Note: the PDK is modified. The flow below ran on IHP SG13G2 with a modified .lib file, in which the cells' delays, pin capacitances and power were randomly rescaled. The results are therefore not those of the original IHP SG13G2. The other PDK files (.lef, .gds, wire RC) are unchanged.

## src/rtl/ks4_serial_adder.sv

```systemverilog
// ks4_serial_adder: digit-serial adder that feeds one nibble per cycle into a 4-bit Kogge-Stone core
module ks4 (
    input  logic [3:0] a,
    input  logic [3:0] b,
    input  logic       cin,
    output logic [3:0] s,
    output logic       cout
);
    logic [3:0] p, g, g1, g2;
    logic [1:0] p1;
    always_comb begin
        p = a ^ b;
        g = a & b;
        g[0] = g[0] | (p[0] & cin);
        g1 = {g[3:1] | (p[3:1] & g[2:0]), g[0]};
        p1 = p[3:2] & p[2:1];
        g2 = {g1[3:2] | (p1 & g1[1:0]), g1[1:0]};
        s = p ^ {g2[2:0], cin};
        cout = g2[3];
    end
endmodule

module ks4_serial_adder #(
    parameter int WIDTH = 16
) (
    input  logic             clk,
    input  logic             rst,
    input  logic             in_valid,
    output logic             in_ready,
    input  logic [WIDTH-1:0] a,
    input  logic [WIDTH-1:0] b,
    input  logic             cin,
    output logic             out_valid,
    input  logic             out_ready,
    output logic [WIDTH-1:0] sum,
    output logic             cout,
    output logic             overflow
);
    localparam int NIB = WIDTH / 4;
    localparam int IW = NIB > 1 ? $clog2(NIB) : 1;
    localparam logic [1:0] IDLE = 2'd0, RUN = 2'd1, DONE = 2'd2;
    logic [1:0] state;
    logic [IW-1:0] idx;
    logic [WIDTH-1:0] op_a, op_b;
    logic carry, c, last;
    logic [3:0] s;
    ks4 u_ks4 (.a(op_a[4*idx+:4]), .b(op_b[4*idx+:4]), .cin(carry), .s(s), .cout(c));
    assign last = idx == IW'(NIB - 1);
    assign in_ready = state == IDLE;
    assign out_valid = state == DONE;
    // the carry register after the final step is the architectural carry-out
    assign cout = carry;
    always_ff @(posedge clk) begin
        if (rst) begin
            state <= IDLE;
            idx <= '0;
            carry <= 1'b0;
            sum <= '0;
            overflow <= 1'b0;
            op_a <= '0;
            op_b <= '0;
        end else if (state == IDLE && in_valid) begin
            op_a <= a;
            op_b <= b;
            carry <= cin;
            idx <= '0;
            state <= RUN;
        end else if (state == RUN) begin
            sum[4*idx+:4] <= s;
            carry <= c;
            idx <= last ? idx : idx + 1'b1;
            if (last) begin
                overflow <= c ^ op_a[WIDTH-1] ^ op_b[WIDTH-1] ^ s[3];
                state <= DONE;
            end
        end else if (state == DONE && out_ready) begin
            state <= IDLE;
        end
    end
endmodule

```

## config.mk

```make
export PLATFORM = ihp-sg13g2
export DESIGN_NAME = ks4_serial_adder
export DESIGN_NICKNAME = d
export VERILOG_FILES = /design/src/rtl/ks4_serial_adder.sv
export SDC_FILE = /design/constraint.sdc
export NUM_CORES = 1
export LEC_CHECK = 0
export ABC_AREA = 1
export ABC_CLOCK_PERIOD_IN_PS = 1450
export CORE_MARGIN = 17
export CORE_UTILIZATION = 62
export DETAILED_ROUTE_END_ITERATION = 10
export DONT_BUFFER_PORTS = 1
export LIB_FILES = /design/modified/sg13g2_stdcell_typ_1p20V_25C.lib
export PLACE_DENSITY = 0.78
export RECOVER_POWER = 25
export SLEW_MARGIN = 20
export SYNTH_ARGS = -nofsm -noshare
export SYNTH_HDL_FRONTEND = slang
export SYNTH_SLANG_ARGS = --single-unit
```

## constraint.sdc

```tcl
create_clock -name clk -period 1.45 [get_ports clk]
set_input_delay 0.145 -clock clk [delete_from_list [all_inputs] [get_ports clk]]
set_output_delay 0.145 -clock clk [all_outputs]
set_load 0.02 [all_outputs]
```

## ihp-sg13g2_excerpts/config.mk

```make
# Excerpt of ihp-sg13g2/config.mk
# The design's config.mk overrides what is set with ?=.
export DONT_USE_CELLS += \
sg13g2_lgcp_1 \
sg13g2_sighold \
sg13g2_slgcp_1 \
sg13g2_dfrbp_2
export IO_PLACER_V ?= Metal2
export IO_PLACER_H ?= Metal3
export MIN_ROUTING_LAYER    ?= Metal2
export MAX_ROUTING_LAYER    ?= Metal5
```

## ihp-sg13g2_excerpts/tech.lef

```lef
# Excerpt of ihp-sg13g2/lef/sg13g2_tech.lef
LAYER Metal1
  TYPE ROUTING ;
  DIRECTION HORIZONTAL ;
  PITCH 0.42 ;
  WIDTH 0.16 ;
END Metal1
LAYER Metal2
  TYPE ROUTING ;
  DIRECTION VERTICAL ;
  PITCH 0.48 ;
  WIDTH 0.20 ;
END Metal2
LAYER Metal3
  TYPE ROUTING ;
  DIRECTION HORIZONTAL ;
  PITCH 0.42 ;
  WIDTH 0.20 ;
END Metal3
LAYER Metal4
  TYPE ROUTING ;
  DIRECTION VERTICAL ;
  PITCH 0.48 ;
  WIDTH 0.20 ;
END Metal4
LAYER Metal5
  TYPE ROUTING ;
  DIRECTION HORIZONTAL ;
  PITCH 0.42 ;
  WIDTH 0.20 ;
END Metal5
# Excerpt of ihp-sg13g2/lef/sg13g2_stdcell.lef
SITE CoreSite
  CLASS CORE ;
  SIZE 0.48 BY 3.78 ;
END CoreSite
```

## ihp-sg13g2_excerpts/setRC.tcl

```tcl
# Excerpt of ihp-sg13g2/setRC.tcl
# kohm/um and pF/um, for estimates until the routed wires are extracted.
set_layer_rc -layer Metal2 -resistance 2.53519E-03 -capacitance 1.69121E-04
set_layer_rc -layer Metal3 -resistance 1.54329E-03 -capacitance 1.82832E-04
set_layer_rc -layer Metal4 -resistance 6.31424E-04 -capacitance 1.66454E-04
set_layer_rc -layer Metal5 -resistance 6.84051E-04 -capacitance 8.57431E-05
set_wire_rc -signal -resistance 2.07259E-03 -capacitance 1.73072E-04
set_wire_rc -clock -resistance 2.48603E-03 -capacitance 1.44812E-04
```

## ihp-sg13g2_excerpts/modified/cells.lib

```liberty
/* modified .lib (not the original values) */
/* An excerpt, not the whole library; the values are the modified ones that the flow read. Cells:
   for some kinds of gate, the type with the most total area after synthesis of the first run. It
   also covers part of the worst setup path after layout of the first run. Some of that path's arcs
   have their delay table, with only the index points near the path's slews and loads. Further
   tables are examples, with their first few index points only. Everything else is left out. */
/* /design/modified/sg13g2_stdcell_typ_1p20V_25C.lib (modified) */
library (sg13g2_stdcell_typ_1p20V_25C) {
  delay_model : table_lookup;
  capacitive_load_unit (1,pf);
  leakage_power_unit : "1pW";
  time_unit : "1ns";
  voltage_unit : "1V";
  input_threshold_pct_fall : 50;
  input_threshold_pct_rise : 50;
  nom_voltage : 1.2;
  output_threshold_pct_fall : 50;
  output_threshold_pct_rise : 50;
  slew_lower_threshold_pct_fall : 20;
  slew_lower_threshold_pct_rise : 20;
  slew_upper_threshold_pct_fall : 80;
  slew_upper_threshold_pct_rise : 80;
  power_lut_template (POWER_7x7ds1) {
    variable_1 : input_transition_time;
    variable_2 : total_output_net_capacitance;
  }
  lu_table_template (TIMING_DELAY_7x7ds1) {
    variable_1 : input_net_transition;
    variable_2 : total_output_net_capacitance;
  }
  power_lut_template (passive_POWER_7x1ds1) {
    variable_1 : input_transition_time;
  }
  cell (sg13g2_a21oi_1) {
    area : 9.072;
    cell_leakage_power : 121.346;
    pin (Y) {
      direction : "output";
      function : "!((A1*A2)+B1)";
      internal_power () {
        related_pin : "B1";
        rise_power (POWER_7x7ds1) {
          index_1 ("0.0186, 0.0966, 0.174");
          index_2 ("0.001, 0.0234, 0.039");
          values ( \
            "0.00178587, 0.00214219, 0.00210932", \
            "0.00173854, 0.00194401, 0.00198226", \
            "0.00186117, 0.00188305, 0.00193043" \
          );
        }
      }
    }
    pin (A1) {
      direction : "input";
      capacitance : 0.0037674;
    }
    pin (A2) {
      direction : "input";
      capacitance : 0.00381186;
    }
    pin (B1) {
      direction : "input";
      capacitance : 0.00359786;
    }
  }
  cell (sg13g2_a21oi_2) {
    area : 14.5152;
    pin (Y) {
      direction : "output";
      function : "!((A1*A2)+B1)";
      timing () {
        related_pin : "A2";
        timing_sense : negative_unate;
        timing_type : combinational;
        cell_fall (TIMING_DELAY_7x7ds1) {
          index_1 ("0.0186, 0.0966, 0.174");
          index_2 ("0.001, 0.0468");
          values ( \
            "0.0378743, 0.12827", \
            "0.0638915, 0.16304", \
            "0.080572, 0.193049" \
          );
        }
      }
    }
    pin (A1) {
      direction : "input";
      capacitance : 0.0072663;
    }
    pin (A2) {
      direction : "input";
      capacitance : 0.00760035;
    }
    pin (B1) {
      direction : "input";
      capacitance : 0.00705014;
    }
  }
  cell (sg13g2_and3_1) {
    area : 12.7008;
    cell_leakage_power : 197.994;
    pin (X) {
      direction : "output";
      function : "(A*B*C)";
      timing () {
        related_pin : "A";
        timing_sense : positive_unate;
        timing_type : combinational;
        cell_rise (TIMING_DELAY_7x7ds1) {
          index_1 ("0.0186, 0.0966, 0.174");
          index_2 ("0.001, 0.0234");
          values ( \
            "0.110577, 0.203575", \
            "0.149691, 0.243316", \
            "0.178164, 0.273677" \
          );
        }
      }
    }
    pin (A) {
      direction : "input";
      capacitance : 0.00253572;
    }
    pin (B) {
      direction : "input";
      capacitance : 0.00251441;
    }
    pin (C) {
      direction : "input";
      capacitance : 0.00252248;
    }
  }
  cell (sg13g2_buf_1) {
    area : 7.2576;
    cell_leakage_power : 83.8409;
    pin (X) {
      direction : "output";
      function : "A";
    }
    pin (A) {
      direction : "input";
      capacitance : 0.00255763;
    }
  }
  cell (sg13g2_buf_2) {
    area : 9.072;
    pin (X) {
      direction : "output";
      function : "A";
      timing () {
        related_pin : "A";
        timing_sense : positive_unate;
        timing_type : combinational;
        cell_fall (TIMING_DELAY_7x7ds1) {
          index_1 ("0.0186, 0.0966, 0.174");
          index_2 ("0.001, 0.0468, 0.078");
          values ( \
            "0.0439543, 0.088249, 0.113548", \
            "0.0700767, 0.115307, 0.140668", \
            "0.087251, 0.133853, 0.159324" \
          );
        }
      }
    }
    pin (A) {
      direction : "input";
      capacitance : 0.00295976;
    }
  }
  cell (sg13g2_dfrbpq_1) {
    area : 48.9888;
    cell_leakage_power : 439.044;
    pin (Q) {
      direction : "output";
      function : "IQ";
    }
    pin (CLK) {
      direction : "input";
      capacitance : 0.00321283;
      internal_power () {
        rise_power (passive_POWER_7x1ds1) {
          index_1 ("0.0186, 0.0966, 0.174");
          values ( \
            "0.00706995, 0.00682272, 0.00683962" \
          );
        }
      }
    }
    pin (D) {
      direction : "input";
      capacitance : 0.00164676;
    }
    pin (RESET_B) {
      direction : "input";
      capacitance : 0.00590053;
    }
    ff (IQ,IQN) {
      clear : "RESET_B'";
      clocked_on : "CLK";
      next_state : "D";
    }
  }
  cell (sg13g2_dfrbpq_2) {
    area : 50.8032;
    pin (Q) {
      direction : "output";
      function : "IQ";
      timing () {
        related_pin : "CLK";
        timing_sense : non_unate;
        timing_type : rising_edge;
        cell_fall (TIMING_DELAY_7x7ds1) {
          index_1 ("0.0186, 0.0966");
          index_2 ("0.0468, 0.078");
          values ( \
            "0.233752, 0.269513", \
            "0.272007, 0.307806" \
          );
        }
      }
    }
    pin (CLK) {
      direction : "input";
      capacitance : 0.00322371;
    }
    pin (D) {
      direction : "input";
      capacitance : 0.001651;
    }
    pin (RESET_B) {
      direction : "input";
      capacitance : 0.00595164;
    }
    ff (IQ,IQN) {
      clear : "RESET_B'";
      clocked_on : "CLK";
      next_state : "D";
    }
  }
  cell (sg13g2_inv_1) {
    area : 5.4432;
    cell_leakage_power : 56.0728;
    pin (Y) {
      direction : "output";
      function : "!(A)";
    }
    pin (A) {
      direction : "input";
      capacitance : 0.00298215;
    }
  }
  cell (sg13g2_inv_4) {
    area : 10.8864;
    pin (Y) {
      direction : "output";
      function : "!(A)";
      timing () {
        related_pin : "A";
        timing_sense : negative_unate;
        timing_type : combinational;
        cell_rise (TIMING_DELAY_7x7ds1) {
          index_1 ("0.0186, 0.0966");
          index_2 ("0.001, 0.0936, 0.156");
          values ( \
            "0.0207204, 0.104668, 0.158492", \
            "0.0385218, 0.157262, 0.213168" \
          );
        }
      }
    }
    pin (A) {
      direction : "input";
      capacitance : 0.0116699;
    }
  }
  cell (sg13g2_nand2_1) {
    area : 7.2576;
    cell_leakage_power : 75.5584;
    pin (Y) {
      direction : "output";
      function : "!(A*B)";
    }
    pin (A) {
      direction : "input";
      capacitance : 0.00334768;
    }
    pin (B) {
      direction : "input";
      capacitance : 0.00345462;
    }
  }
  cell (sg13g2_nand2_2) {
    area : 10.8864;
    pin (Y) {
      direction : "output";
      function : "!(A*B)";
      timing () {
        related_pin : "B";
        timing_sense : negative_unate;
        timing_type : combinational;
        cell_fall (TIMING_DELAY_7x7ds1) {
          index_1 ("0.0186, 0.0966");
          index_2 ("0.001, 0.0468");
          values ( \
            "0.0355522, 0.141176", \
            "0.0607968, 0.180362" \
          );
        }
      }
    }
    pin (A) {
      direction : "input";
      capacitance : 0.00648628;
    }
    pin (B) {
      direction : "input";
      capacitance : 0.00662723;
    }
  }
  cell (sg13g2_nor2_1) {
    area : 7.2576;
    cell_leakage_power : 121.068;
    pin (Y) {
      direction : "output";
      function : "!(A+B)";
    }
    pin (A) {
      direction : "input";
      capacitance : 0.00337515;
    }
    pin (B) {
      direction : "input";
      capacitance : 0.00324016;
    }
  }
  cell (sg13g2_nor2_2) {
    area : 10.8864;
    pin (Y) {
      direction : "output";
      function : "!(A+B)";
      timing () {
        related_pin : "B";
        timing_sense : negative_unate;
        timing_type : combinational;
        cell_fall (TIMING_DELAY_7x7ds1) {
          index_1 ("0.0966, 0.174");
          index_2 ("0.001, 0.0234");
          values ( \
            "0.0367016, 0.0826973", \
            "0.0461527, 0.107221" \
          );
        }
      }
    }
    pin (A) {
      direction : "input";
      capacitance : 0.00644169;
    }
    pin (B) {
      direction : "input";
      capacitance : 0.0062208;
    }
  }
  cell (sg13g2_o21ai_1) {
    area : 9.072;
    cell_leakage_power : 96.2464;
    pin (Y) {
      direction : "output";
      function : "!((A1+A2)*B1)";
      timing () {
        related_pin : "A2";
        timing_sense : negative_unate;
        timing_type : combinational;
        cell_rise (TIMING_DELAY_7x7ds1) {
          index_1 ("0.0186, 0.0966, 0.174");
          index_2 ("0.001, 0.0234");
          values ( \
            "0.0426932, 0.157946", \
            "0.0641651, 0.183954", \
            "0.0792357, 0.20936" \
          );
        }
      }
      internal_power () {
        related_pin : "B1";
        rise_power (POWER_7x7ds1) {
          index_1 ("0.0186, 0.0966, 0.174");
          index_2 ("0.001, 0.0234, 0.039");
          values ( \
            "0.0009839, 0.00128227, 0.00127784", \
            "0.000894797, 0.00114514, 0.00116778", \
            "0.000980941, 0.0010611, 0.00114032" \
          );
        }
      }
    }
    pin (A1) {
      direction : "input";
      capacitance : 0.00472017;
    }
    pin (A2) {
      direction : "input";
      capacitance : 0.00467684;
    }
    pin (B1) {
      direction : "input";
      capacitance : 0.00449348;
    }
  }
  cell (sg13g2_tiehi) {
    area : 7.2576;
    cell_leakage_power : 44.1302;
    pin (L_HI) {
      direction : "output";
      function : "1";
    }
  }
  cell (sg13g2_xnor2_1) {
    area : 14.5152;
    cell_leakage_power : 188.924;
    pin (Y) {
      direction : "output";
      function : "!(A^B)";
      timing () {
        related_pin : "A";
        timing_sense : non_unate;
        timing_type : combinational;
        cell_rise (TIMING_DELAY_7x7ds1) {
          index_1 ("0.0186, 0.0966");
          index_2 ("0.001, 0.0234");
          values ( \
            "0.0592917, 0.203192", \
            "0.0893122, 0.238255" \
          );
        }
      }
    }
    pin (A) {
      direction : "input";
      capacitance : 0.0053407;
    }
    pin (B) {
      direction : "input";
      capacitance : 0.00483389;
    }
  }
}
```

Results with the modified .lib:
The excerpt's cells in the synthesized netlist of the first run:

Cells by type
* dfrbpq_1: number 54, total area 2645.4 µm²
* o21ai_1: number 61, total area 553.4 µm²
* a21oi_1: number 58, total area 526.2 µm²
* nor2_1: number 40, total area 290.3 µm²
* inv_1: number 44, total area 239.5 µm²
* nand2_1: number 17, total area 123.4 µm²
* buf_1: number 13, total area 94.3 µm²
* xnor2_1: number 4, total area 58.1 µm²
* nand2_2: number 5, total area 54.4 µm²
* nor2_2: number 5, total area 54.4 µm²
* and3_1: number 1, total area 12.7 µm²
* inv_4: number 1, total area 10.9 µm²
* tiehi: number 1, total area 7.3 µm²
* types not in the excerpt (12): number 22, total area 279.2 µm²
* all cells: number 326, total area 4949.5 µm²

Cell delays on the worst setup path of the routed design of the first run:

Extracted parasitics: loads include the wires, and delays are computed at the effective capacitance, not at the whole load.

* kind: register -> register
* launch clock arrival: 0.1665 ns

Arc by arc
* dfrbpq_2: arc CLK to Q, edge in and out rise to fall, wire delay to the input 0.0000 ns, slew at the input 0.0374 ns, fanout 8, output load 0.0517 pF, arc delay 0.2484 ns, output arrival 0.4149 ns
* inv_4: arc A to Y, edge in and out fall to rise, wire delay to the input 0.0003 ns, slew at the input 0.0898 ns, fanout 4, output load 0.0272 pF, arc delay 0.0696 ns, output arrival 0.4848 ns
* nand2_2: arc B to Y, edge in and out rise to fall, wire delay to the input 0.0002 ns, slew at the input 0.0563 ns, fanout 3, output load 0.0152 pF, arc delay 0.0825 ns, output arrival 0.5675 ns
* buf_2: arc A to X, edge in and out fall to fall, wire delay to the input 0.0001 ns, slew at the input 0.0636 ns, fanout 3, output load 0.0119 pF, arc delay 0.0697 ns, output arrival 0.6372 ns
* o21ai_1: arc A1 to Y, edge in and out fall to rise, wire delay to the input 0.0000 ns, slew at the input 0.0228 ns, fanout 1, output load 0.0130 pF, arc delay 0.1112 ns, output arrival 0.7484 ns
* nor2_2: arc B to Y, edge in and out rise to fall, wire delay to the input 0.0002 ns, slew at the input 0.1178 ns, fanout 2, output load 0.0182 pF, arc delay 0.0775 ns, output arrival 0.8261 ns
* nor2_2: arc B to Y, edge in and out fall to rise, wire delay to the input 0.0002 ns, slew at the input 0.0537 ns, fanout 3, output load 0.0179 pF, arc delay 0.0913 ns, output arrival 0.9177 ns
* inv_1: arc A to Y, edge in and out rise to fall, wire delay to the input 0.0001 ns, slew at the input 0.0880 ns, fanout 1, output load 0.0053 pF, arc delay 0.0646 ns, output arrival 0.9824 ns
* o21ai_1: arc B1 to Y, edge in and out fall to rise, wire delay to the input 0.0000 ns, slew at the input 0.0429 ns, fanout 2, output load 0.0196 pF, arc delay 0.0752 ns, output arrival 1.0576 ns
* a21oi_2: arc A2 to Y, edge in and out rise to fall, wire delay to the input 0.0003 ns, slew at the input 0.1618 ns, fanout 2, output load 0.0141 pF, arc delay 0.1095 ns, output arrival 1.1675 ns
* nor2_1: arc B to Y, edge in and out fall to rise, wire delay to the input 0.0002 ns, slew at the input 0.0674 ns, fanout 1, output load 0.0088 pF, arc delay 0.0934 ns, output arrival 1.2611 ns
* nor3_2: arc C to Y, edge in and out rise to fall, wire delay to the input 0.0001 ns, slew at the input 0.0892 ns, fanout 1, output load 0.0067 pF, arc delay 0.0482 ns, output arrival 1.3094 ns
* o21ai_1: arc A2 to Y, edge in and out fall to rise, wire delay to the input 0.0001 ns, slew at the input 0.0419 ns, fanout 1, output load 0.0075 pF, arc delay 0.0828 ns, output arrival 1.3922 ns
* a21oi_1: arc A1 to Y, edge in and out rise to fall, wire delay to the input 0.0001 ns, slew at the input 0.0788 ns, fanout 1, output load 0.0059 pF, arc delay 0.0789 ns, output arrival 1.4712 ns

* arrival time: 1.4713 ns
* data required time: 1.4896 ns
* path slack: 0.0183 ns

Results with the modified .lib:
==> results of run 1 <==
[metal layers]
layer | vias to the layer above | global-route usage (%) | part of all wire, %
Metal2 | 1011 | 23.3 | 56
Metal4 | 0 | 0 | 3.8
Metal1 | 1269 | - | -
Metal3 | 59 | 12.1 | 40
Metal5 | - | 0 | 0
[layout make-up]
cell class | count | share of cell area [%]
Clock buffer | 9 | 2.26
Clock inverter | 2 | 0.189
Inverter | 46 | 4.53
Multi-Input combinational cell | 210 | 33.5
Sequential cell | 54 | 45.9
Tie cell | 54 | 6.79
Timing Repair Buffer | 53 | 6.85
[cells in the final DEF, fill, tap and decap left out, drive strengths merged]
cell type  netlist  layout
and3             1       1
nand2b           1       1
o21ai           61      61
xnor2            4       4
tiehi            1      54
a21oi           58      58
a22oi            5       5
buf             15      62
nor2            45      45
nor2b            3       3
nand2           22      22
xor2             1       1
inv             46      48
nand3            2       2
dfrbpq          54      54
nor3             6       6
a221oi           1       1
[sequential cells by signal (all words and copies together), names as in the netlist]
register  count
op_a         16
cout          1
op_b         16
overflow      1
sum          16
state         2
idx           2
[logic make-up (layout without fill, tap and decap cells)]
| family | after synthesis | in the layout | synth area share, % |
|---|---|---|---|
| XOR/XNOR | 5 | 5 | 1.47 |
| AND/OR/NAND/NOR | 80 | 80 | 13.2 |
| other | 1 | 54 | 0.147 |
| flip-flops | 54 | 54 | 53.4 |
| buffers and inverters | 61 | 110 | 8.50 |
| AO/OA/AOI/OAI | 125 | 125 | 23.2 |
[power by group through the flow]
stage          logic [mW]  clock network, mW  registers (mW)
6_report            0.337              0.491            1.42
5_1_grt             0.379              0.548            1.43
4_1_cts             0.306              0.503            1.42
3_5_place_dp        0.302                  0            1.43
3_3_place_gp        0.292                  0            1.43
2_1_floorplan       0.229                  0            1.41
[synthesized netlist by cell type, types with 2 or more instances]
library cell / count
nor2_1: 40
a22oi_1: 5
dfrbpq_1: 54
buf_1: 13
nand2_2: 5
a21oi_1: 58
nand3_1: 2
nand2_1: 17
nor2_2: 5
nor2b_1: 2
inv_1: 44
o21ai_1: 61
xnor2_1: 4
nor3_1: 5
[through the flow]
step | setup slack, ns | utilization (%) | hold slack (ns)
floorplan | 0.141 | - | 0.198
global placement | 0.00825 | 70.7 | 0.200
detailed placement | -0.118 | 70.7 | 0.204
CTS | 0.00378 | 72.7 | 0.0212
global route | -0.0391 | 74.8 | 0.0107
finish | 0.0183 | 74.8 | 0.0287
[how the worst max path moves through the flow]
stage | start | end
4_1_cts | idx[1] | sum[15]
2_1_floorplan | idx[1] | sum[7]
5_1_grt | idx[0] | sum[11]
6_report | idx[0] | overflow
3_3_place_gp | idx[1] | sum[7]
3_5_place_dp | idx[1] | sum[15]
[repair_timing]
| action | CTS | global route |
|---|---|---|
| setup buffers | 1 | 13 |
| hold endpoints to repair | 0 | 0 |
| gates resized for setup | 2 | 16 |
| pin swaps | 1 | 6 |
| endpoints found under the setup margin | 13 | 13 |
==> flow_summary_export.csv, run 1 <==
group,metric,value,unit
outcome,status,"finished, final reports clean",
cells_and_area,area_growth_syn_to_layout,16.6,%
logic_synthesis,syn-cell-area,0.00495,mm2
sta,drv_fanout,0,
cts,cts_root_buf,"buf_4",
power,seqPwrFrac,63.1,%
setup_path,r2r-start,"idx[0]",
setup_path,critPathSlowestCell,"dfrbpq_2",
setup_path,crit_fanout,8,
logic_synthesis,ys_dominant_reg_cell,"dfrbpq_1",
setup_path,end_kind,"register",
floorplanning,die_x,123,um
cts,tritoncts,"done",
setup_path,critPathMaxStageDelay,0.25,ns
setup_path,critPathKind,"reg2reg",
drt,final_antenna_net_count,0,
drt,wl,9550,um
cells_and_area,multiInputGateArea,0.00193,mm2
hold_path,hold_class,"in2reg",
logic_synthesis,synth_cells,326,
global_route,grt_pass1_vias,2270,
place,place.gp.congestion,0.491,
sta,rsz0062_at_grt,"yes",
drt,drtIter0Drc,168,
global_route,antenna_found_initial,0,
power,p_comb_share,15.0,%
power,p_total,2.25,mW
cts,hold_buffers,0,
cells_and_area,fin_cells,428,
cells_and_area,drive_above_1_share,10.3,%
floorplanning,ios,57,
logic_synthesis,ys_ff_latch,54,
setup_path,reg2reg_slack,0.02,ns
hold_path,hp-start,"rst",
logic_synthesis,ys_seq_area_share,53.4,%
sta,min_period,1.43,ns
drt,wl_metal3,3830,um
place,io_buffer_count,0,
cts,clock_latency,0.17,ns
logic_synthesis,synthDistinctLibCells,25,
global_route,grt_overflow_total,0,
setup_path,worstRegToRegCells,13,
setup_path,worstPathCellList,"inv_4 > nand2_2 > buf_2 > o21ai_1 > nor2_2 > nor2_2 > inv_1 > o21ai_1 > a21oi_2 > nor2_1 > nor3_2 > o21ai_1 > a21oi_1",
setup_path,cp_num_cells,13,
floorplanning,initial_utilization,64.1,%
power,p_per_area,389,mW/mm2
drt,wire_per_inst,22.3,um
logic_synthesis,synth_top_area_cell,"dfrbpq_1",
global_route,grt_usage,8.47,%
sta,hold_viol,0,
cells_and_area,finalNetCount,465,
cells_and_area,n_fill_cell,374,
logic_synthesis,ys.warnings.count,1,
setup_path,cp-start-kind,"register",
setup_path,cp_top_family,"compound AO/OA/AOI/OAI gates",
place,dp.cells,403,
power,internal_power,1.60,mW
drt,drc,0,
drt,wl_metal4,359,um
floorplanning,dieArea,0.0152,mm2
logic_synthesis,avgSynthCellArea,15.2,um2
floorplanning,chipHeight,123,um
sta,setup-tns-final,0,ns
cells_and_area,final_area,0.00577,mm2
cts,cts_buffer_depth,2,
floorplanning,core,0.00772,mm2
flow_run,cap_viol_max_count,0,
power,swShare,29.0,%
setup_path,reg2reg_to,"overflow",
cells_and_area,n_antenna_cell,0,
setup_path,cp_num_buf_inv,3,
cts,clkTransAtPathRegs,0.04,ns
hold_path,min_to,"state[0]",
sta,worst_pin_slew,0.241,ns
sta,maxSlewViolCount,0,
sta,clock_skew,0.00271,ns
global_route,grt_pass1_wl,14500,um
hold_path,hold_depth,1,
sta,period_share,98.7,%
sta,fmax,698,MHz
sta,setup_viol,0,
cts,clock_sinks,54,
drt,vias,2339,
logic_synthesis,ys_top_cells_by_area,"dfrbpq_1 53%, o21ai_1 11%, a21oi_1 11%, nor2_1 5.9%, inv_1 4.8%",
drt,avgViaCountPerCell,5.46,
power,p_leak,119,nW
setup_path,required,1.49,ns
power,power.share.clock,21.9,%
sta,slew_headroom,90.4,%
logic_synthesis,synth_top_area_share,53.4,%
power,vdd_drop_max,3.72,mV
power,p_switching,0.650,mW
global_route,grt_start_max_net_pins,9,
setup_path,cp.arrival,1.47,ns
place,dp_hpwl,7500,um
cts,h-tree-depth,3,
floorplanning,taps,0,
cts,cts_buffers,9,
drt,wl_metal2,5360,um
cells_and_area,seq_area,0.00265,mm2
floorplanning,fp-row-count,23,
setup_path,crit_path_frequent_cell,"o21ai_1",
drt,dr.pass1.iters,4,
place,place_area,0.00546,mm2
Power figures use the tool's default switching activity.
==> inputs of run 2 (changes only) <==
- ABC_CLOCK_PERIOD_IN_PS: 1450 -> 1400
- clock period: 1.45 -> 1.4 ns (I/O delays scaled with it)
Results with the modified .lib:
==> run 2 against run 1 <==
  * Setup slack gained 0.015 ns
  * Flip-flop and latch count stayed put
  * Design area decreased by 0.66%
  * Wire length shrank 1.8%
  * First-iteration DRC count down 15%
  * Combinational power rose by 2%
  * Cell count is 0.93% lower
  * Largest cell class unchanged
  * Die area unchanged
  * Power is 3.2% higher
  * Core utilization fell by 0.49 points
  * Via count about the same
==> flow_summary_export.csv, run 2 (same netlist as run 1, synthesis figures left out) <==
group,metric,value,unit
drt,wire_per_inst,22.1,um
cts,clock_sinks,54,
power,vdd_drop_max,3.63,mV
floorplanning,ios,57,
cells_and_area,layout.cells.most_common,"o21ai_1",
sta,fmax,732,MHz
floorplanning,dieArea,0.0152,mm2
setup_path,cp_num_buf_inv,4,
floorplanning,initial_utilization,64.1,%
setup_path,crit_path_frequent_cell,"buf_2",
setup_path,worstPathCellList,"buf_2 > nand2_2 > buf_2 > o21ai_1 > nor2_2 > nor2_2 > inv_1 > o21ai_1 > a21oi_2 > xor2_1 > buf_2 > a21oi_1",
setup_path,cp-start-kind,"register",
outcome,status,"finished, final reports clean",
sta,setup-tns-final,0,ns
power,p_per_area,404,mW/mm2
global_route,grt_pass1_vias,2346,
setup_path,worstRegToRegCells,12,
drt,dr.pass1.iters,4,
setup_path,critPathSlowestCell,"dfrbpq_2",
hold_path,hold_depth,1,
cts,h-tree-depth,3,
sta,period_share,97.6,%
cts,tritoncts,"done",
floorplanning,chipHeight,123,um
cells_and_area,area_growth_syn_to_layout,15.8,%
global_route,grt_overflow_total,0,
floorplanning,fp-row-count,23,
setup_path,crit_fanout,5,
sta,whs,0.0209,ns
drt,avgViaCountPerCell,5.52,
setup_path,cp_num_cells,12,
setup_path,required,1.44,ns
floorplanning,taps,0,
sta,setup_viol,0,
floorplanning,die_x,123,um
drt,final_antenna_net_count,0,
global_route,grt_start_max_net_pins,9,
setup_path,cp_top_family,"compound AO/OA/AOI/OAI gates",
place,place.gp.congestion,0.489,
setup_path,cp.arrival,1.41,ns
sta,slew_headroom,89.6,%
sta,maxSlewViolCount,0,
global_route,grt_pass1_wl,14700,um
setup_path,r2r-start,"idx[1]",
setup_path,critPathMaxStageDelay,0.23,ns
setup_path,worstSetupEndpoint,"sum[10]",
setup_path,crit_start,"idx[1]",
place,io_buffer_count,0,
cells_and_area,finalNetCount,461,
cells_and_area,drive_above_1_share,10.6,%
setup_path,end_kind,"register",
sta,rsz0062_at_grt,"yes",
cts,clkTransAtPathRegs,0.04,ns
cts,clock_latency,0.17,ns
cells_and_area,reg_top3,"op_a (16), op_b (16), sum (16)",
cts,cts_buffer_depth,2,
sta,drv_fanout,0,
sta,hold_viol,0,
global_route,antenna_found_initial,0,
sta,clock_skew,0.00291,ns
setup_path,reg2reg_slack,0.03,ns
setup_path,critPathKind,"reg2reg",
cells_and_area,final_cell_mix,"61 x o21ai_1, 56 x a21oi_1, 54 x tiehi",
power,p_leak,123,nW
cts,cts_buffers,9,
hold_path,hold_class,"in2reg",
setup_path,reg2reg_to,"sum[10]",
sta,min_period,1.37,ns
drt,drc,0,
drt,drtIter0Drc,142,
floorplanning,core,0.00772,mm2
place,dp_hpwl,7460,um
drt,vias,2341,
cells_and_area,n_antenna_cell,0,
drt,wl,9380,um
cts,cts_root_buf,"buf_4",
global_route,grt_usage,8.53,%
flow_run,cap_viol_max_count,0,
sta,worst_pin_slew,0.261,ns
==> run 2: through the flow <==
stage	setup WS [ns]	utilization [%]	area (um2)	std cells	total power, mW
4_1_cts	0.0380	72.7	5610	415	2.31
5_1_grt	-0.0485	74.3	5730	424	2.43
2_1_floorplan	0.0912	-	5330	379	1.70
3_5_place_dp	-0.0853	70.7	5460	403	1.80
6_report	0.0335	74.3	5730	424	2.32
3_3_place_gp	-0.0166	70.7	5460	403	1.78
==> run 2: power by group <==
group	internal [mW]	switching [mW]	total, mW
clock network	0.157	0.348	0.505
logic	0.0815	0.263	0.344
registers	1.41	0.0553	1.47
==> run 2: metal layers <==
layer / up-vias / wire length [um] / track usage, %
Metal2: 1022 / 5320 / 23.0
Metal5: - / 0 / 0
Metal4: 0 / 228 / 0
Metal3: 54 / 3830 / 12.6
Metal1: 1265 / - / -
==> run 2: layout make-up <==
type	instances	area [um2]
clock buffers	9	131
flip-flops and latches	54	2650
fillers	367	1990
clock inverters	2	10.9
multi-input cells	210	1920
inverters	46	263
repair buffers	49	372
tie cells	54	392
==> run 2: worst register-to-register path: stages, from the launching register on <==
cell      delay (ns)
dfrbpq_2        0.23
buf_2           0.09
nand2_2         0.09
buf_2           0.07
o21ai_1         0.10
nor2_2          0.07
nor2_2          0.09
inv_1           0.06
o21ai_1         0.06
a21oi_2         0.09
xor2_1          0.12
buf_2           0.09
a21oi_1         0.07
==> run 2: what timing repair did <==
item	in CTS	in global routing
endpoints found under the setup margin	11	13
gates resized for setup	2	14
pin swaps	1	7
setup buffers	1	9
hold endpoints to repair	0	0
hold buffers	0	0
==> run 2: worst min path at each step <==
| stage | from | endpoint | slack (ns) |
|---|---|---|---|
| 5_1_grt | rst | state[0] | 0.01 |
| 3_5_place_dp | rst | state[0] | 0.20 |
| 3_3_place_gp | rst | state[0] | 0.20 |
| 6_report | rst | state[0] | 0.02 |
| 2_1_floorplan | rst | state[0] | 0.19 |
| 4_1_cts | rst | state[0] | 0.01 |
==> inputs of run 3 (changes only) <==
- CORE_ASPECT_RATIO: default -> 0.8
Results with the modified .lib:
==> run 3 against run 2 <==
  * The run now ends with negative setup slack unresolved
  * Register-to-register slack got worse by 0.04 ns
  * Clock skew up 0.0027 ns
  * Non-clock buffer count rose by 11
  * Cell count is 2.6% higher
  * Sequential power hardly changed
  * Setup slack got worse by 0.036 ns
  * Sequential share of layout area down 1.4 points
  * Global-route usage about the same
  * Critical path type unchanged
==> flow_summary_export.csv, run 3 (same netlist as run 1, synthesis figures left out) <==
group,metric,value,unit
floorplanning,core,0.00751,mm2
power,p_total,2.34,mW
power,internal_power,1.66,mW
cts,clock_latency,0.17,ns
floorplanning,fp-row-count,20,
power,swShare,29.0,%
global_route,antenna_found_initial,0,
place,place_area,0.00559,mm2
flow_run,cap_viol_max_count,0,
cells_and_area,final_cell_mix,"61 x o21ai_1, 54 x tiehi, 53 x a21oi_1, 53 x dfrbpq_1, 45 x buf_1",
floorplanning,taps,0,
cells_and_area,n_fill_cell,325,
setup_path,reg2reg_slack,-0.002,ns
sta,slew_headroom,88.6,%
setup_path,crit_path_frequent_cell,"nor2_2",
setup_path,crit_fanout,6,
setup_path,critPathKind,"reg2reg",
cells_and_area,drive_above_1_share,13.3,%
global_route,grt_pass1_vias,2307,
cells_and_area,final_area,0.00591,mm2
setup_path,end_kind,"register",
drt,wire_per_inst,21.7,um
power,vdd_drop_max,4.45,mV
floorplanning,dieArea,0.0153,mm2
cts,cts_buffer_depth,2,
sta,drv_fanout,0,
power,p_per_area,396,mW/mm2
sta,clock_skew,0.00561,ns
global_route,grt_pass1_wl,14300,um
sta,setup-tns-final,-0.00224,ns
cells_and_area,multiInputGateArea,0.00195,mm2
drt,avgViaCountPerCell,5.47,
drt,drc,0,
cells_and_area,finalNetCount,472,
place,dp_slack,-0.0979,ns
setup_path,crit_start,"idx[0]",
place,place.gp.congestion,0.478,
cts,clkTransAtPathRegs,0.04,ns
cells_and_area,layout.cells.most_common,"o21ai_1",
drt,dr.pass1.iters,4,
cts,tritoncts,"done",
floorplanning,die_x,134,um
hold_path,hold_class,"in2reg",
floorplanning,chipHeight,114,um
drt,final_antenna_net_count,0,
cts,h-tree-depth,3,
setup_path,r2r-start,"idx[0]",
sta,maxSlewViolCount,0,
setup_path,critPathMaxStageDelay,0.21,ns
sta,hold_viol,0,
sta,fmax,713,MHz
drt,vias,2378,
sta,setup_ws,-0.00224,ns
sta,period_share,100,%
floorplanning,ios,57,
setup_path,cp-start-kind,"register",
power,power.share.clock,21.4,%
cts,cts_buffers,9,
sta,rsz0062_at_grt,"yes",
sta,worst_pin_slew,0.285,ns
cells_and_area,fin_cells,435,
power,p_leak,109,nW
cells_and_area,reg_top3,"op_a (16), op_b (16), sum (16)",
place,io_buffer_count,0,
sta,min_period,1.40,ns
setup_path,worstSetupEndpoint,"sum[15]",
setup_path,required,1.44,ns
power,p_comb_share,16.0,%
place,dp_hpwl,7410,um
setup_path,critPathSlowestCell,"dfrbpq_2",
global_route,grt_usage,8.58,%
sta,setup_viol,1,
setup_path,cp.arrival,1.44,ns
setup_path,reg2reg_to,"sum[15]",
setup_path,worstPathCellList,"buf_8 > buf_2 > nand2_2 > buf_1 > o21ai_1 > nor2_1 > nor2_2 > nor2_2 > nor2b_2 > nor3_2 > nor2_2 > xnor2_1 > buf_2 > a21oi_1",
outcome,status,"finished with violations",
cts,clock_sinks,54,
outcome,violations,"negative setup slack",
cells_and_area,postLayoutCoreUtil,78.7,%
floorplanning,initial_utilization,65.9,%
global_route,grt_overflow_total,0,
cts,cts_root_buf,"buf_4",
place,dp.cells,411,
power,p_switching,0.679,mW
global_route,grt_start_max_net_pins,9,
drt,drtIter0Drc,179,
power,seqPwrFrac,62.5,%
cells_and_area,area_growth_syn_to_layout,19.5,%
setup_path,worstRegToRegCells,14,
drt,wl,9460,um
cells_and_area,n_antenna_cell,0,
cells_and_area,seq_area,0.00265,mm2
cts,hold_buffers,0,
sta,whs,0.0201,ns
[run 3: worst min-delay path by stage]
stage / start / to / slack (ns) / cells after the start
final: rst / state[0] / 0.02 / 1
after global routing: rst / state[0] / 0.005 / 1
after CTS: rst / state[0] / 0.01 / 1
after detailed placement: rst / state[0] / 0.20 / 1
after global placement: rst / state[0] / 0.19 / 1
after floorplan: rst / state[0] / 0.19 / 1
[run 3: cell type report]
class	instances	area share (%)
Clock buffer	9	2.21
Clock inverter	2	0.184
Inverter	46	4.42
Multi-Input combinational cell	210	32.9
Sequential cell	54	44.8
Tie cell	54	6.63
Timing Repair Buffer	60	8.90
[run 3: power groups by stage]
stage / Sequential (mW) / Clock (mW) / Combinational (mW)
2_1_floorplan: 1.46 / 0 / 0.237
3_3_place_gp: 1.48 / 0 / 0.315
3_5_place_dp: 1.48 / 0 / 0.327
4_1_cts: 1.47 / 0.514 / 0.335
5_1_grt: 1.47 / 0.569 / 0.419
6_report: 1.47 / 0.503 / 0.375
[run 3: critical path, delay by kind of cell (launching register included)]
family | cells | cell delay, ns
xor gates and xnor gates | 1 | 0.10
AOI/OAI and AO/OA | 2 | 0.13
DFF | 1 | 0.21
and+or+nand+nor | 7 | 0.54
buffers and inverters | 4 | 0.29
[run 3: repair_timing]
item,CTS,global route
endpoints found under the setup margin,8,14
setup buffers,2,11
pin swaps,2,10
hold endpoints to repair,0,0
gates resized for setup,0,22
[run 3: per-layer routing]
metal,part of all wire (%),routed length [um],vias to the layer above,track usage [%]
Metal1,-,-,1282,-
Metal2,53,4990,1044,21.6
Metal3,45,4240,50,13.7
Metal4,2.5,232,2,0
Metal5,0,0,-,0
